<file path="src/rtl/load_store_unit_pkg.sv">
// load_store_unit types and helpers
// shared by the LSU, its lane aligner and the bus interface users
package load_store_unit_pkg;

  typedef enum logic [1:0] {
    S_IDLE,
    S_REQ,
    S_DONE
  } lsu_state_t;

  typedef enum logic [1:0] {
    W_BYTE,
    W_HALF,
    W_WORD
  } mem_width_t;

  localparam logic [2:0] F3_LB  = 3'b000;
  localparam logic [2:0] F3_LH  = 3'b001;
  localparam logic [2:0] F3_LW  = 3'b010;
  localparam logic [2:0] F3_LBU = 3'b100;
  localparam logic [2:0] F3_LHU = 3'b101;
  localparam logic [2:0] F3_SB  = 3'b000;
  localparam logic [2:0] F3_SH  = 3'b001;
  localparam logic [2:0] F3_SW  = 3'b010;

  function automatic mem_width_t f3_width(logic [2:0] f3);
    mem_width_t w;
    unique case (f3[1:0])
      2'b00:   w = W_BYTE;
      2'b01:   w = W_HALF;
      default: w = W_WORD;
    endcase
    return w;
  endfunction

  // illegal funct3 for the direction, or not naturally aligned
  function automatic logic acc_illegal(
    logic       st,
    logic [2:0] f3,
    logic [1:0] off
  );
    logic bad_f3;
    logic mis;
    if (st) begin
      bad_f3 = !(f3 == F3_SB || f3 == F3_SH || f3 == F3_SW);
    end else begin
      bad_f3 = !(f3 == F3_LB || f3 == F3_LH || f3 == F3_LW ||
                 f3 == F3_LBU || f3 == F3_LHU);
    end
    mis = (f3[1:0] == 2'b01 && off[0]) ||
          (f3[1:0] == 2'b10 && off != 2'b00);
    return bad_f3 | mis;
  endfunction

endpackage

</file>
<file path="src/rtl/load_store_unit_if.sv">
// single-beat valid/ready data bus
// master = LSU, slave = data memory
interface load_store_unit_if #(
  parameter int ADDR_W = 32,
  parameter int XLEN   = 32
);
  logic              mem_valid;
  logic              mem_we;
  logic [ADDR_W-1:0] mem_addr;
  logic [3:0]        mem_be;
  logic [XLEN-1:0]   mem_wdata;
  logic              mem_ready;
  logic [XLEN-1:0]   mem_rdata;

  modport master (
    output mem_valid,
    output mem_we,
    output mem_addr,
    output mem_be,
    output mem_wdata,
    input  mem_ready,
    input  mem_rdata
  );

  modport slave (
    input  mem_valid,
    input  mem_we,
    input  mem_addr,
    input  mem_be,
    input  mem_wdata,
    output mem_ready,
    output mem_rdata
  );
endinterface

</file>
<file path="src/rtl/load_store_unit_lane_align.sv">
// lsu_lane_align: byte-lane steering for both directions
// store: enables + replicated data; load: lane pick + extension
module lsu_lane_align
  import load_store_unit_pkg::*;
(
  input  mem_width_t  width_i,
  input  logic        sign_i,
  input  logic [1:0]  off_i,
  input  logic [31:0] sdata_i,
  input  logic [31:0] rdata_i,
  output logic [3:0]  be_o,
  output logic [31:0] wdata_o,
  output logic [31:0] ldata_o
);

  logic [7:0]  lane_b;
  logic [15:0] lane_h;

  // lane select, then width-dependent steering and extension
  always_comb begin
    lane_b  = rdata_i[{off_i, 3'b000} +: 8];
    lane_h  = off_i[1] ? rdata_i[31:16] : rdata_i[15:0];
    be_o    = 4'b1111;
    wdata_o = sdata_i;
    ldata_o = rdata_i;
    unique case (width_i)
      W_BYTE: begin
        be_o    = 4'b0001 << off_i;
        wdata_o = {4{sdata_i[7:0]}};
        ldata_o = {{24{sign_i & lane_b[7]}}, lane_b};
      end
      W_HALF: begin
        be_o    = off_i[1] ? 4'b1100 : 4'b0011;
        wdata_o = {2{sdata_i[15:0]}};
        ldata_o = {{16{sign_i & lane_h[15]}}, lane_h};
      end
      default: begin
        be_o    = 4'b1111;
        wdata_o = sdata_i;
        ldata_o = rdata_i;
      end
    endcase
  end

endmodule

</file>
<file path="src/rtl/load_store_unit.sv">
// load_store_unit: RV32I data-memory access stage
// one single-beat bus transaction per accepted request
module load_store_unit
  import load_store_unit_pkg::*;
#(
  parameter int ADDR_W = 32,
  parameter int XLEN   = 32
) (
  input  logic              clk,
  input  logic              rst,
  input  logic              issue,
  input  logic              load_req,
  input  logic              store_req,
  input  logic [2:0]        f3,
  input  logic [ADDR_W-1:0] addr,
  input  logic [XLEN-1:0]   store_data,
  output logic              stall,
  output logic [XLEN-1:0]   load_data,
  output logic              access_err,
  load_store_unit_if.master mem
);

  lsu_state_t        state_q, state_d;
  logic              st_q;
  logic [2:0]        f3_q;
  logic [ADDR_W-1:0] addr_q;
  logic [XLEN-1:0]   sdata_q;
  logic              err_q;
  logic [XLEN-1:0]   ld_q;

  logic        req_any;
  logic        accept;
  logic        bad;
  logic        in_req;
  logic        beat;
  logic [3:0]  be;
  logic [31:0] wdata;
  logic [31:0] ldata;

  assign req_any = load_req | store_req;
  assign accept  = (state_q == S_IDLE) & issue & req_any;
  assign bad     = (load_req & store_req) |
                   acc_illegal(store_req, f3, addr[1:0]);
  assign in_req  = (state_q == S_REQ);
  assign beat    = in_req & mem.mem_ready;

  lsu_lane_align u_align (
    .width_i (f3_width(f3_q)),
    .sign_i  (~f3_q[2]),
    .off_i   (addr_q[1:0]),
    .sdata_i (sdata_q),
    .rdata_i (mem.mem_rdata),
    .be_o    (be),
    .wdata_o (wdata),
    .ldata_o (ldata)
  );

  // state register
  always_ff @(posedge clk or negedge rst) begin
    if (!rst) state_q <= S_IDLE;
    else      state_q <= state_d;
  end

  // next state: IDLE -> REQ|DONE -> DONE -> IDLE
  always_comb begin
    state_d = state_q;
    unique case (state_q)
      S_IDLE: if (accept) state_d = bad ? S_DONE : S_REQ;
      S_REQ:  if (mem.mem_ready) state_d = S_DONE;
      S_DONE: state_d = S_IDLE;
      default: state_d = S_IDLE;
    endcase
  end

  // request latch and load result capture
  always_ff @(posedge clk or negedge rst) begin
    if (!rst) begin
      st_q    <= 1'b0;
      f3_q    <= '0;
      addr_q  <= '0;
      sdata_q <= '0;
      err_q   <= 1'b0;
      ld_q    <= '0;
    end else if (accept) begin
      st_q    <= store_req;
      f3_q    <= f3;
      addr_q  <= addr;
      sdata_q <= store_data;
      err_q   <= bad;
      if (bad) ld_q <= '0;
    end else if (beat && !st_q) begin
      ld_q <= ldata;
    end
  end

  assign stall         = accept | in_req;
  assign load_data     = ld_q;
  assign access_err    = (state_q == S_DONE) & err_q;
  assign mem.mem_valid = in_req;
  assign mem.mem_we    = in_req & st_q;
  assign mem.mem_addr  = {addr_q[ADDR_W-1:2], 2'b00};
  assign mem.mem_be    = in_req ? be : 4'b0000;
  assign mem.mem_wdata = wdata;

endmodule

</file>
<file path="src/flat_wrapper.sv">
// flat-port wrapper written by rule: the top's interface ports become plain ports
module load_store_unit_flat import load_store_unit_pkg::*;
#(
  parameter int ADDR_W = 32,
  parameter int XLEN   = 32
)
  (clk, rst, issue, load_req, store_req, f3, addr, store_data, stall, load_data, access_err, mem_mem_valid, mem_mem_we, mem_mem_addr, mem_mem_be, mem_mem_wdata, mem_mem_ready, mem_mem_rdata);
  load_store_unit_if #(.ADDR_W(ADDR_W), .XLEN(XLEN)) mem_i ();
  input  logic clk;
  input  logic rst;
  input  logic issue;
  input  logic load_req;
  input  logic store_req;
  input  logic [2:0] f3;
  input  logic [ADDR_W-1:0] addr;
  input  logic [XLEN-1:0] store_data;
  output logic stall;
  output logic [XLEN-1:0] load_data;
  output logic access_err;
  output wire logic [$bits(mem_i.mem_valid)-1:0] mem_mem_valid;
  output wire logic [$bits(mem_i.mem_we)-1:0] mem_mem_we;
  output wire logic [$bits(mem_i.mem_addr)-1:0] mem_mem_addr;
  output wire logic [$bits(mem_i.mem_be)-1:0] mem_mem_be;
  output wire logic [$bits(mem_i.mem_wdata)-1:0] mem_mem_wdata;
  input wire logic [$bits(mem_i.mem_ready)-1:0] mem_mem_ready;
  input wire logic [$bits(mem_i.mem_rdata)-1:0] mem_mem_rdata;
  assign mem_mem_valid = mem_i.mem_valid;
  assign mem_mem_we = mem_i.mem_we;
  assign mem_mem_addr = mem_i.mem_addr;
  assign mem_mem_be = mem_i.mem_be;
  assign mem_mem_wdata = mem_i.mem_wdata;
  assign mem_i.mem_ready = mem_mem_ready;
  assign mem_i.mem_rdata = mem_mem_rdata;
  load_store_unit #(.ADDR_W(ADDR_W), .XLEN(XLEN)) u_core (.clk(clk), .rst(rst), .issue(issue), .load_req(load_req), .store_req(store_req), .f3(f3), .addr(addr), .store_data(store_data), .stall(stall), .load_data(load_data), .access_err(access_err), .mem(mem_i));
endmodule
</file>
<file path="config.mk">
export PLATFORM = ihp-sg13g2
export DESIGN_NAME = load_store_unit_flat
export DESIGN_NICKNAME = d
export VERILOG_FILES = /design/src/rtl/load_store_unit_pkg.sv /design/src/rtl/load_store_unit_if.sv /design/src/rtl/load_store_unit_lane_align.sv /design/src/rtl/load_store_unit.sv /design/src/flat_wrapper.sv
export SDC_FILE = /design/constraint.sdc
export NUM_CORES = 1
export LEC_CHECK = 0
export BUFFER_PORTS_ARGS = -buffer_cell sg13g2_buf_4
export CORE_ASPECT_RATIO = 2
export CORE_MARGIN = 20
export CORE_UTILIZATION = 35
export DETAILED_ROUTE_END_ITERATION = 8
export PLACE_DENSITY = 0.59
export SYNTH_ARGS = -nofsm -noshare
export SYNTH_HDL_FRONTEND = slang
export SYNTH_SLANG_ARGS = --single-unit
</file>
<file path="constraint.sdc">
create_clock -name clk -period 1 [get_ports clk]
set_input_delay 0 -clock clk [delete_from_list [all_inputs] [get_ports clk]]
set_output_delay 0 -clock clk [all_outputs]
set_load 0.01 [all_outputs]
</file>
==> summary.txt, run 1 <==
cell-internal power = 12.4 mW
Placement Setup Slack = -118 ps
clock-pin slew on the worst setup and hold paths = 30 ps
switch share = 22.6%
antenna cells = 0
power after layout = 16.0 mW
CP max stage delay = 190 ps
dpl hpwl = 21600 um
Slew @ Worst Pin = 228 ps
setup ws final = -149 ps
setup slack, reg-to-reg = -130 ps
initial core utilization = 36.0%
clk_skew = 3.57 ps
final core utilization = 62.7%
share of the yosys chip area belonging to registers = 53.5%
worst hold path class = input port to register
CTS Sinks = 103
clock network fraction of design power = 23.5%
Finish-stage setup viols = 51
Worst Hold End = u_core.state_q[1]
Slew Limit Fails = 0
TAP cells = 0
Net Sw Power = 3.63 mW
# port buffers = 206
Filler cells = 1163
first-pass GRT wire length = 40000 um
drt wl/cell = 32.6 um
failing checks = max-fanout violations, negative setup slack
total number of vias = 4858
Synth Register Bits = 103
commonest non-fill, non-tap cells in the layout = 208 x buf_4, 97 x dfrbpq_1, 92 x dlygate4sd3_1
CP cell instances = buf_8 > buf_8 > buf_16 > buf_1 > nor2b_1 > a21oi_1 > o21ai_1 > buf_4
cell area after layout = 16500 sq um
Total GRT Usage = 8.73%
Nets = 955
Vias/cell = 5.63
DR WL Metal3 = 11900 um
Root Buffer = buf_8
syn_area_per_cell = 19.9 sq um
combinational group share of total power = 32.4%
drt first pass iters = 5
Setup crit start kind = register
max-fanout violation count = 1
most frequent CP cell = buf_8
# IOs = 209
Yosys cell types = 28
core area = 26200 sq um
maxcap violations = 0
largest net degree at the start of global routing = 17
Yosys Warn Count = 1
# DRC = 0
Clock Latency Late Sink = 290 ps
R2R depth = 8
pwr/cell area = 975 nW/um^2
Crit Path Category = register to output port
clock buffer count from CTS = 17
Metal2 WL = 15500 um
Cell Area, Synth = 9430 sq um
Max Root-Sink Buffers = 2
Crit-path slowest cell = dfrbpq_2
Mapped Cells = 473
Routability Congestion = 0.591
Data arrival, critical path = 1150 ps
post-route ant nets = 0
Peak VDD IR = 42400 uV
Tcrit/Tclk final = 115%
Die ar. = 42500 sq um
GR Overflow Total = 0
number of global-route vias before repair = 5111
H-tree depth = 4
crit path max fanout = 6
Synth-to-Final Area Change = 74.4%
total length of routed wires = 28100 um
FMAX = 870 MHz
most common cell after layout, fill and taps aside = buf_4
Crit. End Element = output port
Die Wd = 156 um
predominant post-synthesis flop cell = dfrbpq_1
LEAKAGE = 827 nW
Metal4 wire len = 765 um
Worst EP required = 1000 ps
status = finished, violations left
Hold Crit Depth = 4
HP Start = issue
Critical R2R Capture = u_core.load_data[27]
share of total power in sequential cells = 44.0%
die height = 272 um
Rows = 60
final hold vios = 0
RSZ-0062 raised after global routing = yes
Min Clock Period, post-route = 1150 ps
placed cell area = 12800 sq um
CTS tree = done
Max-slew headroom = 90.9%
FF-to-FF Start = u_core.f3_q[0]
initial drt markers = 276
initial antenna violation count = 0
share of layout cells above drive strength 1 = 41.4%
-- per-layer routing --
layer   share of wire, %  GRT usage (%)
Metal4               2.7         0.0862
Metal3                42           12.7
Metal5                 0              0
Metal2                55           23.3
-- worst max-delay path: cells and delay by family (launching register included) --
kind                   cells  cell delay [ps]
DFF                        1              190
and+or+nand+nor            1               50
buffers and inverters      5              440
AOI/OAI and AO/OA          2              170
-- sequential cells by signal, summed over array words and instances, names as in the netlist --
| signal | flops |
|---|---|
| u_core.f3_q | 3 |
| u_core.sdata_q | 32 |
| u_core.addr_q | 32 |
| u_core.err_q | 1 |
| u_core.st_q | 1 |
| u_core.state_q | 2 |
| u_core.load_data | 32 |
-- cell type report --
type,count,area [sq um],area share (%)
clock buffers,23,793,4.82
clock inverters,9,49.0,0.298
inverters,4,27.2,0.165
multi-input cells,288,3800,23.1
flip-flops and latches,103,5060,30.7
tie cells,2,14.5,0.0882
repair buffers,434,6710,40.8
-- through the flow --
step	hold slack (ps)	setup TNS [ps]	std cells
2_1_floorplan	81.6	-484	474
3_3_place_gp	171	-1160	704
3_5_place_dp	178	-2150	704
4_1_cts	2.46	-4300	844
5_1_grt	0.267	-8580	863
6_report	22.5	-4500	863
-- Yosys cell counts, drive strengths merged (2+ instances only) --
library cell    n  area, sq um
mux2           82         1490
nor2            5         39.9
nor3            2         25.4
o21ai          19          172
nand3           2         18.1
nand2b          2         23.6
nand2          37          269
a22oi          16          174
a21oi          44          454
a21o           48          610
and2            7         63.5
buf            77          735
inv             4         27.2
dfrbpq        103         5050
mux4            2         76.2
nor2b          20          181
-- power by group through the flow --
stage / clock (mW) / sequential, mW / combinational [mW]
detailed placement: 0 / 7.08 / 4.03
global route: 4.01 / 7.15 / 5.50
CTS: 3.85 / 7.06 / 4.81
finish: 3.78 / 7.07 / 5.20
global placement: 0 / 7.07 / 3.99
floorplan: 0 / 6.94 / 2.08
-- what timing repair did --
item                                    in CTS  in global routing
endpoints found under the hold margin       95                  0
endpoints found under the setup margin      65                112
pin swaps                                   11                 29
gates resized for setup                     71                 58
hold buffers                                93                  0
setup buffers                               15                 22
-- how the worst max path moves through the flow --
stage,endpoint,from,cells past startpoint,slack [ps]
6_report,mem_mem_wdata[29],u_core.f3_q[0],8,-150
2_1_floorplan,u_core.load_data[19],u_core.addr_q[0],8,-50
5_1_grt,mem_mem_wdata[29],u_core.f3_q[0],8,-230
4_1_cts,mem_mem_wdata[25],u_core.f3_q[0],8,-170
3_5_place_dp,u_core.load_data[20],u_core.addr_q[1],7,-120
3_3_place_gp,u_core.load_data[2],u_core.addr_q[1],7,-80
-- logic make-up after synthesis --
kind of cell	after synthesis	share of synthesized area, %
flops	103	53.5
compound gates	127	14.9
simple gates	77	6.85
mux	84	16.6
buf+inv	81	8.08
other cells	1	0.0769
No activity file was read; power rests on OpenSTA's default activity.
==> inputs of run 2 (changes only) <==
--- a/config.mk
+++ b/config.mk
@@ -10,7 +10,7 @@
 export CORE_MARGIN = 20
 export CORE_UTILIZATION = 35
 export DETAILED_ROUTE_END_ITERATION = 8
-export PLACE_DENSITY = 0.59
 export SYNTH_ARGS = -nofsm -noshare
 export SYNTH_HDL_FRONTEND = slang
+export SYNTH_HIERARCHICAL = 1
 export SYNTH_SLANG_ARGS = --single-unit
==> run 2 against run 1 <==
Effect of this change:
- the run still ends with max-fanout violations, negative setup slack unresolved
- register-to-register slack got worse by 170 ps
- global-route usage up 0.27 points
- area after synthesis rose by 6.3%
- die area rose by 5.0%
- core utilization decreased by 3.6 points
- non-clock buffer count shrank 4
- largest power group unchanged
==> summary.txt, run 2 <==
Crit. End Element = register
CTS Sinks = 103 (unchanged)
Root Buffer = buf_8
Mapped Cells = 543 (+15%)
setup slack, reg-to-reg = -300 ps (-170 ps)
Yosys Warn Count = 5 (+4)
top post-synthesis cells by area = dfrbpq_1 50%, mux2_1 14%, a221oi_1 4.9%, buf_1 4.0%, nor3_1 3.0%
CTS tree = done
TAP cells = 0 (unchanged)
Setup crit start kind = register
total length of routed wires = 29900 um (+6.5%)
Min Clock Period, post-route = 1300 ps (+146 ps)
Slew Limit Fails = 0 (unchanged)
cell area after layout = 16600 sq um (+0.72%)
die height = 279 um (+2.6%)
clock-pin slew on the worst setup and hold paths = 30 ps (about the same)
drt first pass iters = 5 (unchanged)
commonest non-fill, non-tap cells in the layout = 212 x buf_4, 101 x dfrbpq_1, 80 x mux2_1
antenna cells = 0 (unchanged)
maxcap violations = 0 (unchanged)
total number of vias = 5376 (+11%)
Yosys cell types = 30 (+7.1%)
Max-slew headroom = 89.8% (-1.1 points)
final hold vios = 0 (unchanged)
Vias/cell = 5.83 (+3.6%)
FF-to-FF Start = u_core/f3_q[0]
FMAX = 772 MHz (-11%)
Critical R2R Capture = u_core/load_data[30]
placed cell area = 13200 sq um (+3.1%)
Tcrit/Tclk final = 130% (+15 points)
Synth top area share = 50.3% (-3.2 points)
Clock Latency Late Sink = 300 ps (about the same)
most common cell after layout, fill and taps aside = buf_4
share of layout cells above drive strength 1 = 38.3% (-3.1 points)
clk_skew = 5.96 ps (+2.38 ps)
crit path max fanout = 8 (+2)
Finish-stage setup viols = 79 (+55%)
dpl hpwl = 23300 um (+8.2%)
largest net degree at the start of global routing = 17 (unchanged)
clock buffer count from CTS = 17 (unchanged)
Nets = 1014 (+6.2%)
post-route ant nets = 0 (unchanged)
power after layout = 16.6 mW (+3.5%)
# port buffers = 206 (unchanged)
R2R depth = 10 (+2)
H-tree depth = 4 (unchanged)
number of global-route vias before repair = 5567 (+8.9%)
LEAKAGE = 909 nW (+9.9%)
Synth area leader = dfrbpq_1
Max Root-Sink Buffers = 2 (unchanged)
Data arrival, critical path = 1450 ps (+300 ps)
HP Start = mem_mem_rdata[6]
Cell Area, Synth = 10000 sq um (+6.3%)
TNS Setup = -12420 ps (-7910 ps)
Hold Crit Depth = 5 (+1)
# DRC = 0 (unchanged)
setup ws final = -296 ps (-146 ps)
Slew @ Worst Pin = 256 ps (+28.2 ps)
share of the yosys chip area belonging to registers = 50.3% (-3.2 points)
Peak VDD IR = 17800 uV (-58%)
Placement Setup Slack = -153 ps (-35.5 ps)
Total GRT Usage = 9.00% (+0.27 points)
worst hold path class = input port to register
Synth Register Bits = 103 (unchanged)
core area = 28000 sq um (+6.8%)
final core utilization = 59.2% (-3.6 points)
Routability Congestion = 0.607 (+2.7%)
pwr/cell area = 1000 nW/um^2 (+2.7%)
max-fanout violation count = 1 (unchanged)
Die Wd = 160 um (+2.3%)
initial core utilization = 35.8% (-0.17 points)
Worst EP required = 1160 ps (+160 ps)
Worst Hold End = u_core/load_data[6]
syn_area_per_cell = 18.5 sq um (-7.4%)
drt wl/cell = 32.5 um (-0.32%)
status = finished, violations left
top-count cell post-synth = dfrbpq_1
RSZ-0062 raised after global routing = yes
Synth-to-Final Area Change = 65.3%
failing checks = max-fanout violations, negative setup slack
Post-synth top cells = 103 x dfrbpq_1, 80 x mux2_1, 55 x buf_1
GR Overflow Total = 0 (unchanged)
first-pass GRT wire length = 43700 um (+9.3%)
Die ar. = 44600 sq um (+5.0%)
Crit Path Category = register to register
predominant post-synthesis flop cell = dfrbpq_1
initial drt markers = 368 (+33%)
initial antenna violation count = 0 (unchanged)
Rows = 62 (+3.3%)
# IOs = 209 (unchanged)
## run 2: cell count changes in the layout (fill, tap and decap cells not counted), moves of 11 or more
cell | previous run | this run
inv_1 | 12 | 61
a221oi_1 | 0 | 34
a21o_1 | 48 | 15
a21oi_2 | 35 | 8
nor3_1 | 1 | 21
dlygate4sd3_1 | 92 | 75
o21ai_1 | 19 | 33
buf_1 | 66 | 77
nand2_1 | 33 | 22
nor3_2 | 1 | 12
## run 2: kinds of logic after synthesis
group / synth area share, %
AOI/OAI and AO/OA: 12.5
buffers and inverters: 11.8
DFF: 50.3
muxes: 16.1
other: 0.0724
and+or+nand+nor: 9.25
## run 2: per-layer routing
layer / track usage (%) / routed length [um] / vias to the layer above
Metal5: 0 / 0 / -
Metal4: 1.18 / 2130 / 0
Metal3: 13.3 / 12800 / 227
Metal2: 22.8 / 15000 / 2465
Metal1: - / - / 2684
## run 2: power by group
group	switching (mW)	total [mW]	internal (mW)
Sequential	0.443	7.24	6.80
Clock	1.31	3.80	2.49
Combinational	2.22	5.56	3.34
## run 2: worst max-delay path by stage
stage	start	end	depth (start not counted)
5_1_grt	u_core/f3_q[0]	u_core/load_data[4]	11
6_report	u_core/f3_q[0]	u_core/load_data[30]	10
3_5_place_dp	u_core/f3_q[0]	u_core/load_data[7]	8
4_1_cts	u_core/f3_q[0]	mem_mem_be[0]	8
2_1_floorplan	u_core/addr_q[1]	u_core/load_data[21]	8
3_3_place_gp	u_core/f3_q[1]	mem_mem_wdata[16]	5
## run 2: worst max-delay path, cell delays in order (launching register included)
cell and delay (ps):
dfrbpq_1 180, nor2b_2 160, buf_2 120, nor2_2 50, mux2_1 150, nand3_1 110
buf_2 120, buf_8 80, o21ai_1 40, nor3_1 60, a221oi_1 80
## run 2: timing repair
item / in CTS / in global routing
hold buffers: 75 / 0
pin swaps: 35 / 22
setup endpoints to repair: 121 / 126
gates resized for setup: 97 / 30
setup buffers: 31 / 13
hold endpoints to repair: 79 / 0
## run 2: layout make-up
cell class	count	area [sq um]
Clock buffer	23	793
Sequential cell	103	5050
Timing Repair Buffer	430	6390
Fill cell	1357	11400
Multi-Input combinational cell	303	3990
Tie cell	2	14.5
Inverter	52	283
Clock inverter	9	49.0
## run 2: per-stage QoR
step,cells,hold slack [ps]
after floorplan,544,97.0
after global placement,776,195
after detailed placement,776,195
after CTS,911,4.02
after global routing,922,3.89
final,922,19.8
==> inputs of run 3 (changes only) <==
--- a/config.mk
+++ b/config.mk
@@ -9,8 +9,10 @@
 export CORE_ASPECT_RATIO = 2
 export CORE_MARGIN = 20
 export CORE_UTILIZATION = 35
+export CTS_CLUSTER_DIAMETER = 40
 export DETAILED_ROUTE_END_ITERATION = 8
 export SYNTH_ARGS = -nofsm -noshare
 export SYNTH_HDL_FRONTEND = slang
 export SYNTH_HIERARCHICAL = 1
 export SYNTH_SLANG_ARGS = --single-unit
+export TNS_END_PERCENT = 1
==> run 3 against run 2 <==
Effect of this change:
- clock-buffer cell count unchanged
- critical path type is now register to output port
- die area unchanged
- register-to-register slack gained 90 ps
- sequential cell count is the same
- core utilization shrank 3.0 points
- the flow still finishes with violations (max-fanout violations, negative setup slack)
==> summary.txt, run 3 (same netlist as run 2, synthesis figures left out) <==
worst hold path class = input port to register
Synth-to-Final Area Change = 56.8%
maxcap violations = 0 (unchanged)
drt wl/cell = 32.3 um (-0.57%)
Critical path origin = u_core/f3_q[0]
initial antenna violation count = 0 (unchanged)
antenna cells = 0 (unchanged)
Die Wd = 160 um (unchanged)
Finish-stage setup viols = 61 (-23%)
Min Clock Period, post-route = 1250 ps (-47.4 ps)
GR Overflow Total = 0 (unchanged)
clock buffer count from CTS = 17 (unchanged)
Data arrival, critical path = 1250 ps (-200 ps)
die height = 279 um (unchanged)
final hold vios = 0 (unchanged)
clock-pin slew on the worst setup and hold paths = 30 ps (about the same)
post-route ant nets = 0 (unchanged)
Crit. End Element = output port
max-fanout violation count = 1 (unchanged)
commonest non-fill, non-tap cells in the layout = 213 x buf_4, 101 x dfrbpq_1, 81 x dlygate4sd3_1
R2R depth = 9 (-1)
Tcrit/Tclk final = 125% (-4.7 points)
Root Buffer = buf_8
LEAKAGE = 937 nW (+3.1%)
CP cell instances = nor2b_2 > buf_2 > nor2_1 > buf_2 > buf_8 > mux2_1 > buf_4
Routability Congestion = 0.600 (-1.1%)
Total GRT Usage = 8.89% (-0.11 points)
Max-slew headroom = 89.9% (+0.13 points)
most frequent CP cell = buf_2
Peak VDD IR = 41700 uV (+130%)
Worst EP required = 1000 ps (-160 ps)
total length of routed wires = 29000 um (-3.2%)
setup slack, reg-to-reg = -210 ps (+90 ps)
core area = 28000 sq um (unchanged)
# port buffers = 206 (unchanged)
clk_skew = 6.26 ps (+0.296 ps)
setup ws final = -248 ps (+47.4 ps)
most common cell after layout, fill and taps aside = buf_4
CP max stage delay = 180 ps (about the same)
Min Hold Slack = 23.7 ps (+3.90 ps)
failing checks = max-fanout violations, negative setup slack
share of layout cells above drive strength 1 = 35.1% (-3.2 points)
Die ar. = 44600 sq um (unchanged)
# DRC = 0 (unchanged)
TAP cells = 0 (unchanged)
crit path max fanout = 8 (unchanged)
Vias/cell = 5.85 (+0.36%)
Crit-path slowest cell = dfrbpq_1
cell area after layout = 15700 sq um (-5.1%)
drt first pass iters = 5 (unchanged)
largest net degree at the start of global routing = 17 (unchanged)
Slew Limit Fails = 0 (unchanged)
pwr/cell area = 1010 nW/um^2 (+1.2%)
FMAX = 801 MHz (+3.8%)
Setup crit start kind = register
FF-to-FF Start = u_core/f3_q[0]
first-pass GRT wire length = 43500 um (-0.59%)
Clock Latency Late Sink = 300 ps (about the same)
Critical R2R Capture = u_core/load_data[17]
initial core utilization = 35.8% (unchanged)
H-tree depth = 4 (unchanged)
RSZ-0062 raised after global routing = yes
Max Root-Sink Buffers = 2 (unchanged)
power after layout = 15.9 mW (-4.0%)
dpl hpwl = 23300 um (-0.23%)
Placement Setup Slack = -177 ps (-24.0 ps)
Rows = 62 (unchanged)
Crit Path Category = register to output port
placed cell area = 13300 sq um (+0.34%)
CTS tree = done
TNS Setup = -9430 ps (+2990 ps)
status = finished, violations left
Nets = 990 (-2.4%)
total number of vias = 5255 (-2.3%)
HP Start = mem_mem_rdata[17]
Slew @ Worst Pin = 253 ps (-3.31 ps)
initial drt markers = 346 (-6.0%)
end of the critical path = mem_mem_wdata[11]
number of global-route vias before repair = 5649 (+1.5%)
# IOs = 209 (unchanged)
CTS Sinks = 103 (unchanged)
[run 3: changes by cell type in the layout (fill, tap and decap cells not counted), sizes merged]
cell / before / now
dlygate4sd3: 75 / 81
buf: 378 / 348
[run 3: per-layer routing]
layer   global-route usage (%)  routed length [um]
Metal5                       0                   0
Metal4                   0.450                1340
Metal3                    13.1               12600
Metal2                    23.4               15000
[run 3: area by class of cell]
cell class	instances	area [sq um]
fillers	1426	12300
repair buffers	406	5640
flip-flops and latches	103	5050
multi-input cells	303	3900
clock buffers	23	793
inverters	52	285
clock inverters	9	49.0
tie cells	2	14.5
[run 3: worst max-delay path: cells and delay by family, from the launching register on]
family	cells	cell delay, ps
flops	1	180
buf+inv	4	420
simple gates	2	180
mux	1	170
[run 3: worst min-delay path by stage]
stage,end,slack (ps),cells after the start
2_1_floorplan,u_core/addr_q[0],100,0
4_1_cts,u_core/load_data[25],3,5
3_5_place_dp,u_core/addr_q[3],190,2
6_report,u_core/load_data[17],20,5
3_3_place_gp,u_core/addr_q[4],190,2
5_1_grt,u_core/load_data[17],10,5
[run 3: per-stage QoR]
| stage | instances | util (%) |
|---|---|---|
| finish | 898 | 56.1 |
| global route | 898 | 56.1 |
| CTS | 897 | 55.8 |
| detailed placement | 781 | 47.4 |
| global placement | 781 | 47.4 |
| floorplan | 544 | - |
[run 3: repair_timing]
item	in CTS	in global routing
setup buffers	3	2
hold buffers	81	0
resized for setup	30	16
setup endpoints to repair	62	63
hold endpoints to repair	82	0
pin swaps	10	9
[run 3: power breakdown]
| part | total (mW) | switching, mW | internal [mW] |
|---|---|---|---|
| combinational | 4.94 | 2.02 | 2.91 |
| sequential | 7.24 | 0.442 | 6.79 |
| clock | 3.77 | 1.28 | 2.49 |
